==> src/rtl/pc_pkg.sv <==
// pc_pkg: shared types and constants for the program-counter sequencer.
//   pc_state_e : sequencer state (run, halted, faulted)
//   pc_sel_e   : next-PC source select
//   PC_AW_DEFAULT : default PC/address width
package pc_pkg;

  localparam int unsigned PC_AW_DEFAULT = 8;

  typedef enum logic [1:0] {
    PC_RUN   = 2'd0,
    PC_HALT  = 2'd1,
    PC_FAULT = 2'd2
  } pc_state_e;

  typedef enum logic [1:0] {
    SEL_HOLD = 2'd0,
    SEL_INC  = 2'd1,
    SEL_JUMP = 2'd2,
    SEL_RET  = 2'd3
  } pc_sel_e;

endpackage

==> src/rtl/pc_return_stack.sv <==
// pc_return_stack: LIFO of return addresses for call/ret.
//   clk, rst_n : clock, async active-low reset (clears the pointer only)
//   push, pop  : push din / pop top; push ignored when full, pop when empty
//   din, dout  : address in / current top of stack (valid when !empty)
//   full, empty: occupancy flags
module pc_return_stack
  import pc_pkg::*;
#(
  parameter int unsigned AW          = PC_AW_DEFAULT,
  parameter int unsigned STACK_DEPTH = 4
) (
  input  logic          clk,
  input  logic          rst_n,
  input  logic          push,
  input  logic          pop,
  input  logic [AW-1:0] din,
  output logic [AW-1:0] dout,
  output logic          full,
  output logic          empty
);

  localparam int unsigned PW = $clog2(STACK_DEPTH + 1);
  localparam int unsigned IW = (STACK_DEPTH > 1) ? $clog2(STACK_DEPTH) : 1;

  logic [AW-1:0] mem [STACK_DEPTH];
  logic [PW-1:0] sp_q;
  logic [IW-1:0] wr_idx;
  logic [IW-1:0] rd_idx;
  logic          do_push;
  logic          do_pop;

  assign full    = (sp_q == PW'(STACK_DEPTH));
  assign empty   = (sp_q == '0);
  assign do_push = push && !full;
  assign do_pop  = pop && !empty;
  // sp_q counts entries, so the top lives one below it.
  assign wr_idx  = IW'(sp_q);
  assign rd_idx  = IW'(sp_q - PW'(1));
  assign dout    = mem[rd_idx];

  // Entry storage is not reset; only the pointer defines what is live.
  always_ff @(posedge clk) begin
    if (do_push) mem[wr_idx] <= din;
  end

  always_ff @(posedge clk or negedge rst_n) begin
    if (!rst_n)       sp_q <= '0;
    else if (do_push) sp_q <= sp_q + PW'(1);
    else if (do_pop)  sp_q <= sp_q - PW'(1);
  end

endmodule

==> src/rtl/pc_sequencer.sv <==
// pc_sequencer: next-PC selector for the 8-bit core with stall, halt/resume,
// optional call/return stack and fault detection.
// Build option: PC_CALL_STACK_EN enables the return stack; without it call
// acts as an unconditional jump, ret is ignored (pc+1) and the stack flags
// read 0.
//   clk, rst_n   : clock, async active-low reset
//   stall        : hold all state this cycle
//   halt_req     : enter HALT; resume leaves HALT
//   jmp_uncond   : jump to jump_addr; jmp_cond jumps iff cond_status
//   call, ret    : push pc+1 and jump / pop into pc
//   jump_addr    : jump/call target
//   pc, pc_valid : current PC, high in RUN when not stalled
//   halted, fault: state indicators; stack_ovf/stack_unf sticky flags
module pc_sequencer
  import pc_pkg::*;
#(
  parameter int unsigned    AW           = PC_AW_DEFAULT,
  parameter int unsigned    STACK_DEPTH  = 4,
  parameter logic [AW-1:0]  RESET_VECTOR = '0
) (
  input  logic          clk,
  input  logic          rst_n,
  input  logic          stall,
  input  logic          halt_req,
  input  logic          resume,
  input  logic          jmp_uncond,
  input  logic          jmp_cond,
  input  logic          cond_status,
  input  logic          call,
  input  logic          ret,
  input  logic [AW-1:0] jump_addr,
  output logic [AW-1:0] pc,
  output logic          pc_valid,
  output logic          halted,
  output logic          fault,
  output logic          stack_ovf,
  output logic          stack_unf
);

  pc_state_e     state_q, state_d;
  pc_sel_e       sel;
  logic [AW-1:0] pc_q, pc_d;
  logic [AW-1:0] pc_inc;
  logic [AW-1:0] ret_addr;

  assign pc_inc = pc_q + AW'(1);

`ifdef PC_CALL_STACK_EN
  logic stk_push, stk_pop, stk_full, stk_empty;
  logic ovf_set, unf_set, ovf_q, unf_q;

  pc_return_stack #(
    .AW          (AW),
    .STACK_DEPTH (STACK_DEPTH)
  ) u_stack (
    .clk   (clk),
    .rst_n (rst_n),
    .push  (stk_push),
    .pop   (stk_pop),
    .din   (pc_inc),
    .dout  (ret_addr),
    .full  (stk_full),
    .empty (stk_empty)
  );
`else
  assign ret_addr = '0;
`endif

  always_comb begin
    sel     = SEL_HOLD;
    state_d = state_q;
`ifdef PC_CALL_STACK_EN
    stk_push = 1'b0;
    stk_pop  = 1'b0;
    ovf_set  = 1'b0;
    unf_set  = 1'b0;
`endif
    case (state_q)
      PC_RUN: begin
        if (!stall) begin
          if (halt_req) begin
            state_d = PC_HALT;
          end else if (ret) begin
`ifdef PC_CALL_STACK_EN
            if (stk_empty) begin
              unf_set = 1'b1;
              state_d = PC_FAULT;
            end else begin
              sel     = SEL_RET;
              stk_pop = 1'b1;
            end
`else
            sel = SEL_INC;
`endif
          end else if (call) begin
`ifdef PC_CALL_STACK_EN
            if (stk_full) begin
              ovf_set = 1'b1;
              state_d = PC_FAULT;
            end else begin
              sel      = SEL_JUMP;
              stk_push = 1'b1;
            end
`else
            sel = SEL_JUMP;
`endif
          end else if (jmp_uncond || (jmp_cond && cond_status)) begin
            sel = SEL_JUMP;
          end else begin
            sel = SEL_INC;
          end
        end
      end
      PC_HALT: begin
        // halt_req wins over resume so a simultaneous pair keeps us halted.
        if (!stall && resume && !halt_req) state_d = PC_RUN;
      end
      default: ;
    endcase
  end

  always_comb begin
    pc_d = pc_q;
    case (sel)
      SEL_INC:  pc_d = pc_inc;
      SEL_JUMP: pc_d = jump_addr;
      SEL_RET:  pc_d = ret_addr;
      default:  pc_d = pc_q;
    endcase
  end

  always_ff @(posedge clk or negedge rst_n) begin
    if (!rst_n) begin
      state_q <= PC_RUN;
      pc_q    <= RESET_VECTOR;
    end else begin
      state_q <= state_d;
      pc_q    <= pc_d;
    end
  end

`ifdef PC_CALL_STACK_EN
  always_ff @(posedge clk or negedge rst_n) begin
    if (!rst_n) begin
      ovf_q <= 1'b0;
      unf_q <= 1'b0;
    end else begin
      if (ovf_set) ovf_q <= 1'b1;
      if (unf_set) unf_q <= 1'b1;
    end
  end
  assign stack_ovf = ovf_q;
  assign stack_unf = unf_q;
`else
  assign stack_ovf = 1'b0;
  assign stack_unf = 1'b0;
`endif

  assign pc       = pc_q;
  assign pc_valid = (state_q == PC_RUN) && !stall;
  assign halted   = (state_q == PC_HALT);
  assign fault    = (state_q == PC_FAULT);

endmodule

==> config.mk <==
export PLATFORM = asap7
export DESIGN_NAME = pc_sequencer
export DESIGN_NICKNAME = d
export VERILOG_FILES = /design/src/rtl/pc_pkg.sv /design/src/rtl/pc_return_stack.sv /design/src/rtl/pc_sequencer.sv
export SDC_FILE = /design/constraint.sdc
export NUM_CORES = 1
export LEC_CHECK = 0
export BUFFER_PORTS_ARGS = -buffer_cell BUFx3_ASAP7_75t_R
export CORE_MARGIN = 1
export CORE_UTILIZATION = 51
export CORNER = TC
export CTS_CLUSTER_SIZE = 16
export DETAILED_ROUTE_END_ITERATION = 10
export GPL_ROUTABILITY_DRIVEN = 1
export HOLD_SLACK_MARGIN = 5.0
export PLACE_DENSITY = 0.84
export SETUP_SLACK_MARGIN = 50.0
export SLEW_MARGIN = 30
export SYNTH_ARGS = -nofsm -noshare
export SYNTH_HDL_FRONTEND = slang
export SYNTH_SLANG_ARGS = --single-unit
==> constraint.sdc <==
# times in ps, capacitances in fF
create_clock -name clk -period 420 [get_ports clk]
set_input_delay 63 -clock clk [delete_from_list [all_inputs] [get_ports clk]]
set_output_delay 63 -clock clk [all_outputs]
set_load 0.5 [all_outputs]
# After elaboration in Yosys (flattened, before gate mapping)
# Cells that the tools add are included.
[classes]
n_addsub = 1
n_eq_ne = 8
n_mux = 11
n_reduce_logical = 11
[ops]
columns = ["operator", "n"]
rows = [
  ["$pmux W8 S3", 1],
  ["$mux W2", 9],
  ["$add A8 B1 Y8 const B", 1],
  ["$eq A2 B2 Y1 const B", 3],
  ["$eq A2 B1 Y1 const B", 2],
  ["$logic_and A1 B1 Y1", 4],
  ["$ne A2 B2 Y1 const B", 2],
  ["$pmux W2 S2", 1],
  ["$reduce_and A4 Y1", 1],
  ["$reduce_bool A3 Y1", 1],
  ["$logic_not A1 Y1", 2],
  ["$logic_not A2 Y1", 1],
  ["$ne A2 B1 Y1 const B", 1],
  ["$reduce_bool A2 Y1", 1],
  ["$logic_or A1 B1 Y1", 1],
]
[totals]
regBits = 10
out_inout_bits = 13
wordCells = 33

# Logic depth before layout (Yosys ltp)
# Gate-level depths: netlist (run 1).
[depth]
word_depth = 10
depth_mapped = 6
depth_no_buf = 4

# Worst setup path before layout (run 1)
# No wires, ideal clock.
[synth_path]
path_type = "flip-flop to flip-flop"
startpoint = "register pc_q[0], in the netlist pc[0]"
endpoint = "register pc_q[7], in the netlist pc[7]"
arrival_ps = 240.2
required_ps = 411.5
setup_slack_ps = 171.3
path_stages_with_launch = 5
path_buffers = 0
period_less_slack_ps = 248.7
cell_sequence = "DFFASRHQNx1 -> OR5x1 -> OR3x1 -> OR4x1 -> OA211x2"
[synth_via]
elab_chain_len = 2
[synth_lines]
columns = ["item", "line_no", "text"]
rows = [
  ["start: declaration", "pc_sequencer.sv:42", "logic [AW-1:0] pc_q, pc_d;"],
  ["start signal: assignment", "pc_sequencer.sv:138", "pc_q <= pc_d;"],
  ["$add A8 B1 Y8", "pc_sequencer.sv:46", "assign pc_inc = pc_q + AW'(1);"],
  ["$pmux W8 S3", "pc_sequencer.sv:124", "case (sel)"],
]
# No other way between the ends.
# A chain may end at the register's enable or synchronous reset.

# Final worst setup path (run 1)
# Ends and elaborated chain as after synthesis.

==> flow_summary_export.csv, run 1 <==
group,metric,value,unit
place,dpl.hpwl,164.8,um
clock_network,ctsHoldBuffers,0,
route,postRouteAntennaNets,0,
worst_setup_path,worst-path-buf-inv,0,
layout,antennaDiodeCount,0,
route,wl_m2,65,um
timing,layout_worst_path_cycle_share,61.46,%
route,drcViolationCount,0,
route,route.m4.wl,17,um
worst_setup_path,cp_slowest_cell,"DFFASRHQNx1",
worst_setup_path,critPathLaunchType,"flop",
layout,regArea,3.412,um2
timing,setup_slack,161.9,ps
power,p_int,85.39,uW
layout,multiInputGateArea,4.899,um2
place,dp.cells,133,
power,max-vdd-ir-drop,2.963,mV
route,vias,794,
floorplanning,die_h,6.294,um
run_status,outcome,"finished, final reports clean",
timing,fin_skew,2.276,ps
layout,drive_gt1_share,46.73,%
clock_network,cts.clk_slew.worst_paths,20,ps
timing,slew_headroom,78.31,%
floorplanning,coreArea,17.28,um2
power,power.leakage,0.009407,uW
floorplanning,start_util,54.43,%
floorplanning,die_w,6.294,um
clock_network,h-tree-depth,1,
yosys,netlist_top_cells_area,"DFFASRHQNx1 (36%), XNOR2x2 (8.5%), OR4x1 (6.5%)",
layout,layout-area-overhead-vs-synth,36.90,%
route,viasPerCell,5.796,
worst_setup_path,required,457,ps
clock_network,clockBufferDepth,2,
yosys,netlist.area_leader.share,36.28,%
route,finalWirelength,204,um
floorplanning,dieArea,39.61,um2
clock_network,cts.sink_count,9,
yosys,syn_inst,72,
global_route,grt_pass1_vias,824,
power,pwr-share-clk,15.2,%
min_path,hold_class,"in -> async",
floorplanning,num_rows,15,
worst_setup_path,arrival,295,ps
layout,fin_cells,137,
worst_setup_path,crit_family,"simple AND/OR/NAND/NOR gates",
timing,max_freq,3.874,GHz
worst_setup_path,reg2reg_depth,4,
timing,rsz0062_at_grt,"false",
power,power_frac_comb,45.4,%
place,port_buffers,27,
clock_network,clock_latency,40,ps
power,p_per_area,9856,mW/mm2
clock_network,cts_resized,0,
place,routabilityCongestion,0.4775,
timing,hold_viol_final,0,
route,firstDrtPassIters,2,
global_route,grt_pass1_wl,348,um
worst_setup_path,cp_cell_sequence,"OR5x1, OR3x1, OR4x1, OA211x2",
global_route,grt_usage,6.956,%
place,pre_cts_ws,164.1,ps
yosys,yosysTopAreaCell,"DFFASRHQNx1",
worst_setup_path,critPathKind,"reg -> reg",
worst_setup_path,critPathMaxFanout,7,
global_route,grt_max_degree,10,
yosys,ys_ff_latch,9,
yosys,seq_area_frac_synth,36.28,%
layout,fillers,100,
route,wl_m3,98,um
clock_network,clockRootBuffer,"BUFx2",
route,drt_iter0_drc,13,
yosys,syn_area_per_cell,0.1306,um2
timing,setup_viol,0,
global_route,grt_overflow_total,0,
route,wl_per_cell,1.489,um
flow_run,maxCapViolations,0,
timing,setup_tns,0,ps
clock_network,postCtsSetupBuffers,0,
yosys,ys_warn_count,1,
clock_network,cts_buffers,3,
timing,tightest_slew,69.42,ps
yosys,synth_cell_type_count,27,
worst_setup_path,critical_path.endpoint_type,"flop",
worst_setup_path,cp.depth,4,
clock_network,cts_tree,"done",
timing,drv_slew,0,
yosys,synth_area,9.404,um2
worst_setup_path,critPathMaxStageDelay,81,ps
timing,finalCriticalPeriod,258.1,ps
power,switching_share,32.70,%
layout,nets,126,
power,p_sw,41.50,uW
floorplanning,io_pins,31,
power,sequentialPowerShare,39.4,%
==> final cells by class <==
type	count	share of cell area [%]
Clock buffer	4	2.265
Inverter	11	3.964
Multi-Input combinational cell	44	38.05
Sequential cell	9	26.50
Tap cell	30	6.795
Tie cell	12	4.077
Timing Repair Buffer	27	18.35
==> cell families after synthesis <==
family / count (synthesis) / share of synthesized area [%]
AOI/OAI and AO/OA: 16 / 19.69
xor gates and xnor gates: 5 / 8.527
buffers and inverters: 17 / 10.70
DFF: 9 / 36.28
other: 2 / 0.9302
and+or+nand+nor: 23 / 23.88
==> worst reg2reg max path, stage by stage, from the launching register on <==
cell and delay, ps:
DFFASRHQNx1 81, OR5x1 57, OR3x1 41, OR4x1 39, OA211x2 37
==> layout by cell type (no fill, tap or decap) <==
cell type	instances
BUFx2	4
OA21x2	3
TIEHIx1	9
AND4x1	1
BUFx3	27
OR5x1	3
OR4x1	6
INVx3	1
AND2x2	5
NOR2x1	1
DFFASRHQNx1	9
AOI21x1	2
OR3x1	2
OAI21x1	1
OR2x2	2
XNOR2x2	5
AOI211x1	1
AOI22x1	1
AO211x2	1
INVx1	10
OR3x4	1
OA211x2	1
AND3x1	1
NAND2x1	1
AO21x1	6
TIELOx1	3
==> metrics by stage <==
step	power [uW]	cell area [um2]	util, %	hold WS [ps]
after floorplan	85.29	9.842	-	41.84
after global placement	107.3	12.58	72.83	60.19
after detailed placement	108.4	12.58	72.83	60.25
after CTS	127.3	12.87	74.51	13.88
after global routing	132.4	12.87	74.51	12.11
final	126.9	12.87	74.51	13.52
==> cell usage after synthesis <==
cell,instances
INVx3,1
AOI211x1,1
BUFx4f,1
OR4x1,6
AO211x2,1
OA211x2,1
AOI21x1,2
OR5x1,3
OR3x1,2
AOI22x1,1
INVx1,10
AND4x1,1
OA21x2,3
NAND2x1,1
OR3x4,1
BUFx3,1
TIELOx1,1
DFFASRHQNx1,9
OR2x2,2
TIEHIx1,1
AO21x1,6
BUFx2,4
OAI21x1,1
NOR2x1,1
AND3x1,1
XNOR2x2,5
AND2x2,5
==> final timing paths <==
path | startpoint | endpoint | slack (ps)
max | pc[0] | pc[7] | 162
min | rst_n | pc[1] | 14
max reg2reg | pc[0] | pc[7] | 162
min reg2reg | pc[6] | pc[6] | 82
max in group asynchronous | rst_n | state_q[0] | 391
min in group clk | resume | state_q[0] | 47
==> power groups by stage <==
stage | combinational, uW | sequential (uW) | clock, uW
after floorplan | 36.3 | 49.0 | 0
after global routing | 61.0 | 51.2 | 20.2
final | 57.6 | 50.0 | 19.2
after detailed placement | 57.7 | 50.7 | 0
after global placement | 57.0 | 50.4 | 0
after CTS | 58.0 | 50.0 | 19.3
==> state kept, by name, summed over array words and instances (netlist names) <==
register  flops
state_q       1
pc            8
==> layer usage <==
metal / GRT usage, % / part of all wire, % / vias to the layer above
M4: 3.196 / 8.3 / 24
M7: 0 / 0 / -
M2: 12.58 / 32 / 405
M3: 12.98 / 48 / 64
M5: 5.690 / 11 / 0
M6: 0 / 0 / 0
M1: - / - / 301
Note: power is estimated with default switching activity, not from simulation.
==> run 2: changes to the inputs <==
- CORE_UTILIZATION: 51 -> 43
- PLACE_DENSITY: 0.84 -> 0.76
- clock period: 420 -> 225 ps (I/O delays scaled with it)
==> flow_summary_export.csv, run 2 (same netlist as run 1, synthesis figures left out) <==
group,metric,value,unit
worst_setup_path,cp_cell_sequence,"OR5x1, OR3x1, OR4x1, OA211x2",
global_route,grt_pass1_vias,868,
worst_setup_path,reg2reg_depth,4,
floorplanning,num_rows,17,
clock_network,cts.sink_count,9,
worst_setup_path,ff2ff_setup_slack,-11,ps
layout,layout-area-overhead-vs-synth,71.32,%
layout,fin_area,16.11,um2
clock_network,clock_latency,40,ps
route,firstDrtPassIters,2,
floorplanning,io_pins,31,
route,wl_per_cell,1.375,um
worst_setup_path,critical_path.endpoint_type,"flop",
worst_setup_path,arrival,269,ps
global_route,grt_overflow_total,0,
layout,final_cell_mix,"BUFx3 (44), DFFASRHQNx1 (9), TIEHIx1 (9)",
worst_setup_path,rr_endpoint,"pc[7]",
clock_network,h-tree-depth,1,
power,p_per_area,20800,mW/mm2
worst_setup_path,critPathLaunchType,"flop",
clock_network,clockBufferDepth,2,
place,placed_cell_area,13.75,um2
layout,final_common_cell,"BUFx3",
power,power.leakage,0.01416,uW
layout,drive_gt1_share,61.94,%
clock_network,cts_buffers,3,
timing,setup_viol,3,
worst_setup_path,worstReg2RegStart,"pc[3]",
route,finalWirelength,231,um
route,viasPerCell,5.363,
route,drt_iter0_drc,3,
place,port_buffers,27,
flow_run,maxCapViolations,0,
layout,largest_reg_flops,8,
place,dpl.hpwl,177.3,um
route,postRouteAntennaNets,0,
run_status,outcome,"finished, violations left",
place,routabilityCongestion,0.4751,
power,max-vdd-ir-drop,10.19,mV
timing,worst_hold_slack,16.84,ps
floorplanning,dieArea,44.57,um2
clock_network,clockRootBuffer,"BUFx2",
timing,slew_headroom,78.42,%
worst_setup_path,critPathMaxStageDelay,65,ps
route,vias,901,
timing,tightest_slew,69.05,ps
clock_network,cts_tree,"done",
floorplanning,coreArea,21.32,um2
layout,antennaDiodeCount,0,
timing,setup_slack,-10.76,ps
layout,nets,153,
floorplanning,die_w,6.676,um
floorplanning,die_h,6.676,um
global_route,grt_usage,6.745,%
worst_setup_path,critPathKind,"reg -> reg",
timing,hold_viol_final,0,
timing,max_freq,4.242,GHz
worst_setup_path,required,258,ps
clock_network,cts.clk_slew.worst_paths,20,ps
floorplanning,start_util,44.12,%
min_path,hold_class,"in -> async",
timing,rsz0062_at_grt,"true",
timing,drv_slew,0,
global_route,grt_max_degree,10,
timing,layout_worst_path_cycle_share,104.8,%
timing,fin_skew,3.460,ps
run_status,violations,"negative setup slack",
global_route,grt_pass1_wl,366,um
layout,fillers,114,
worst_setup_path,cp_slowest_cell,"DFFASRHQNx1",
timing,finalCriticalPeriod,235.8,ps
worst_setup_path,critPathMaxFanout,3,
route,drcViolationCount,0,
run 2: cell count changes in the layout (fill, tap and decap cells not counted):
cell,previous run,this run
AND2x4,0,1
INVx2,0,3
INVx1,10,4
BUFx6f,0,8
INVx3,1,4
BUFx2,4,5
BUFx10,0,1
AND2x2,5,4
BUFx3,27,44
run 2: metal layers:
metal  track usage (%)  up-vias  wire length [um]  share of wire (%)
M3               13.90       70               118                 51
M4               3.207       26                28                 12
M1                   -      355                 -                  -
M6                   0        0                 0                  0
M2               12.86      450                67                 29
M7                   0        -                 0                  0
M5               3.085        0                17                7.4
run 2: worst max path at each step:
stage | startpoint | end | slack (ps) | depth (start not counted)
5_1_grt | pc[3] | pc[7] | -17 | 4
2_1_floorplan | pc[0] | pc[7] | -23 | 4
3_3_place_gp | pc[4] | pc[7] | -5 | 4
6_report | pc[3] | pc[7] | -11 | 4
3_5_place_dp | pc[3] | pc[7] | -9 | 4
4_1_cts | pc[0] | pc[7] | -9 | 4
run 2: timing repair:
| action | 4_1_cts | 5_1_grt |
|---|---|---|
| endpoints found under the setup margin | 17 | 18 |
| pin swaps | 12 | 2 |
| endpoints found under the hold margin | 9 | 0 |
| setup buffers | 7 | 6 |
| hold buffers | 2 | 0 |
| gates resized for setup | 12 | 7 |
run 2: through the flow:
| step | TNS (ps) | cells | power, uW | worst slack, ps | util, % |
|---|---|---|---|---|---|
| after floorplan | -31.86 | 82 | 159.0 | -23.26 | - |
| after global placement | -7.894 | 149 | 225.9 | -5.348 | 64.50 |
| after detailed placement | -13.22 | 149 | 227.8 | -8.962 | 64.50 |
| after CTS | -8.706 | 162 | 300.9 | -8.542 | 71.82 |
| after global routing | -36.26 | 168 | 347.0 | -16.53 | 75.58 |
| final | -15.69 | 168 | 335.1 | -10.76 | 75.58 |
run 2: critical path: cells and delay by family (launching register included):
family / cells / cell delay [ps]
and+or+nand+nor: 3 / 127
DFF: 1 / 65
AOI/OAI and AO/OA: 1 / 36
run 2: cell type report:
type                       count  area, um2  area share [%]
clock buffer                   4     0.4228           2.624
timing repair buffer          54      5.161           32.04
tie                           12     0.5249           3.258
tap                           34     0.9914           6.154
sequential                     9      3.412           21.18
multi-input combinational     44      4.957           30.77
inverter                      11     0.6415           3.982
run 2: power breakdown:
group / total [uW] / internal [uW] / leakage (uW) / switching [uW]
combinational: 201 / 131 / 0.0120 / 70.6
sequential: 84.2 / 72.1 / 0.00160 / 12.2
clock: 49.5 / 32.2 / 0.000512 / 17.3
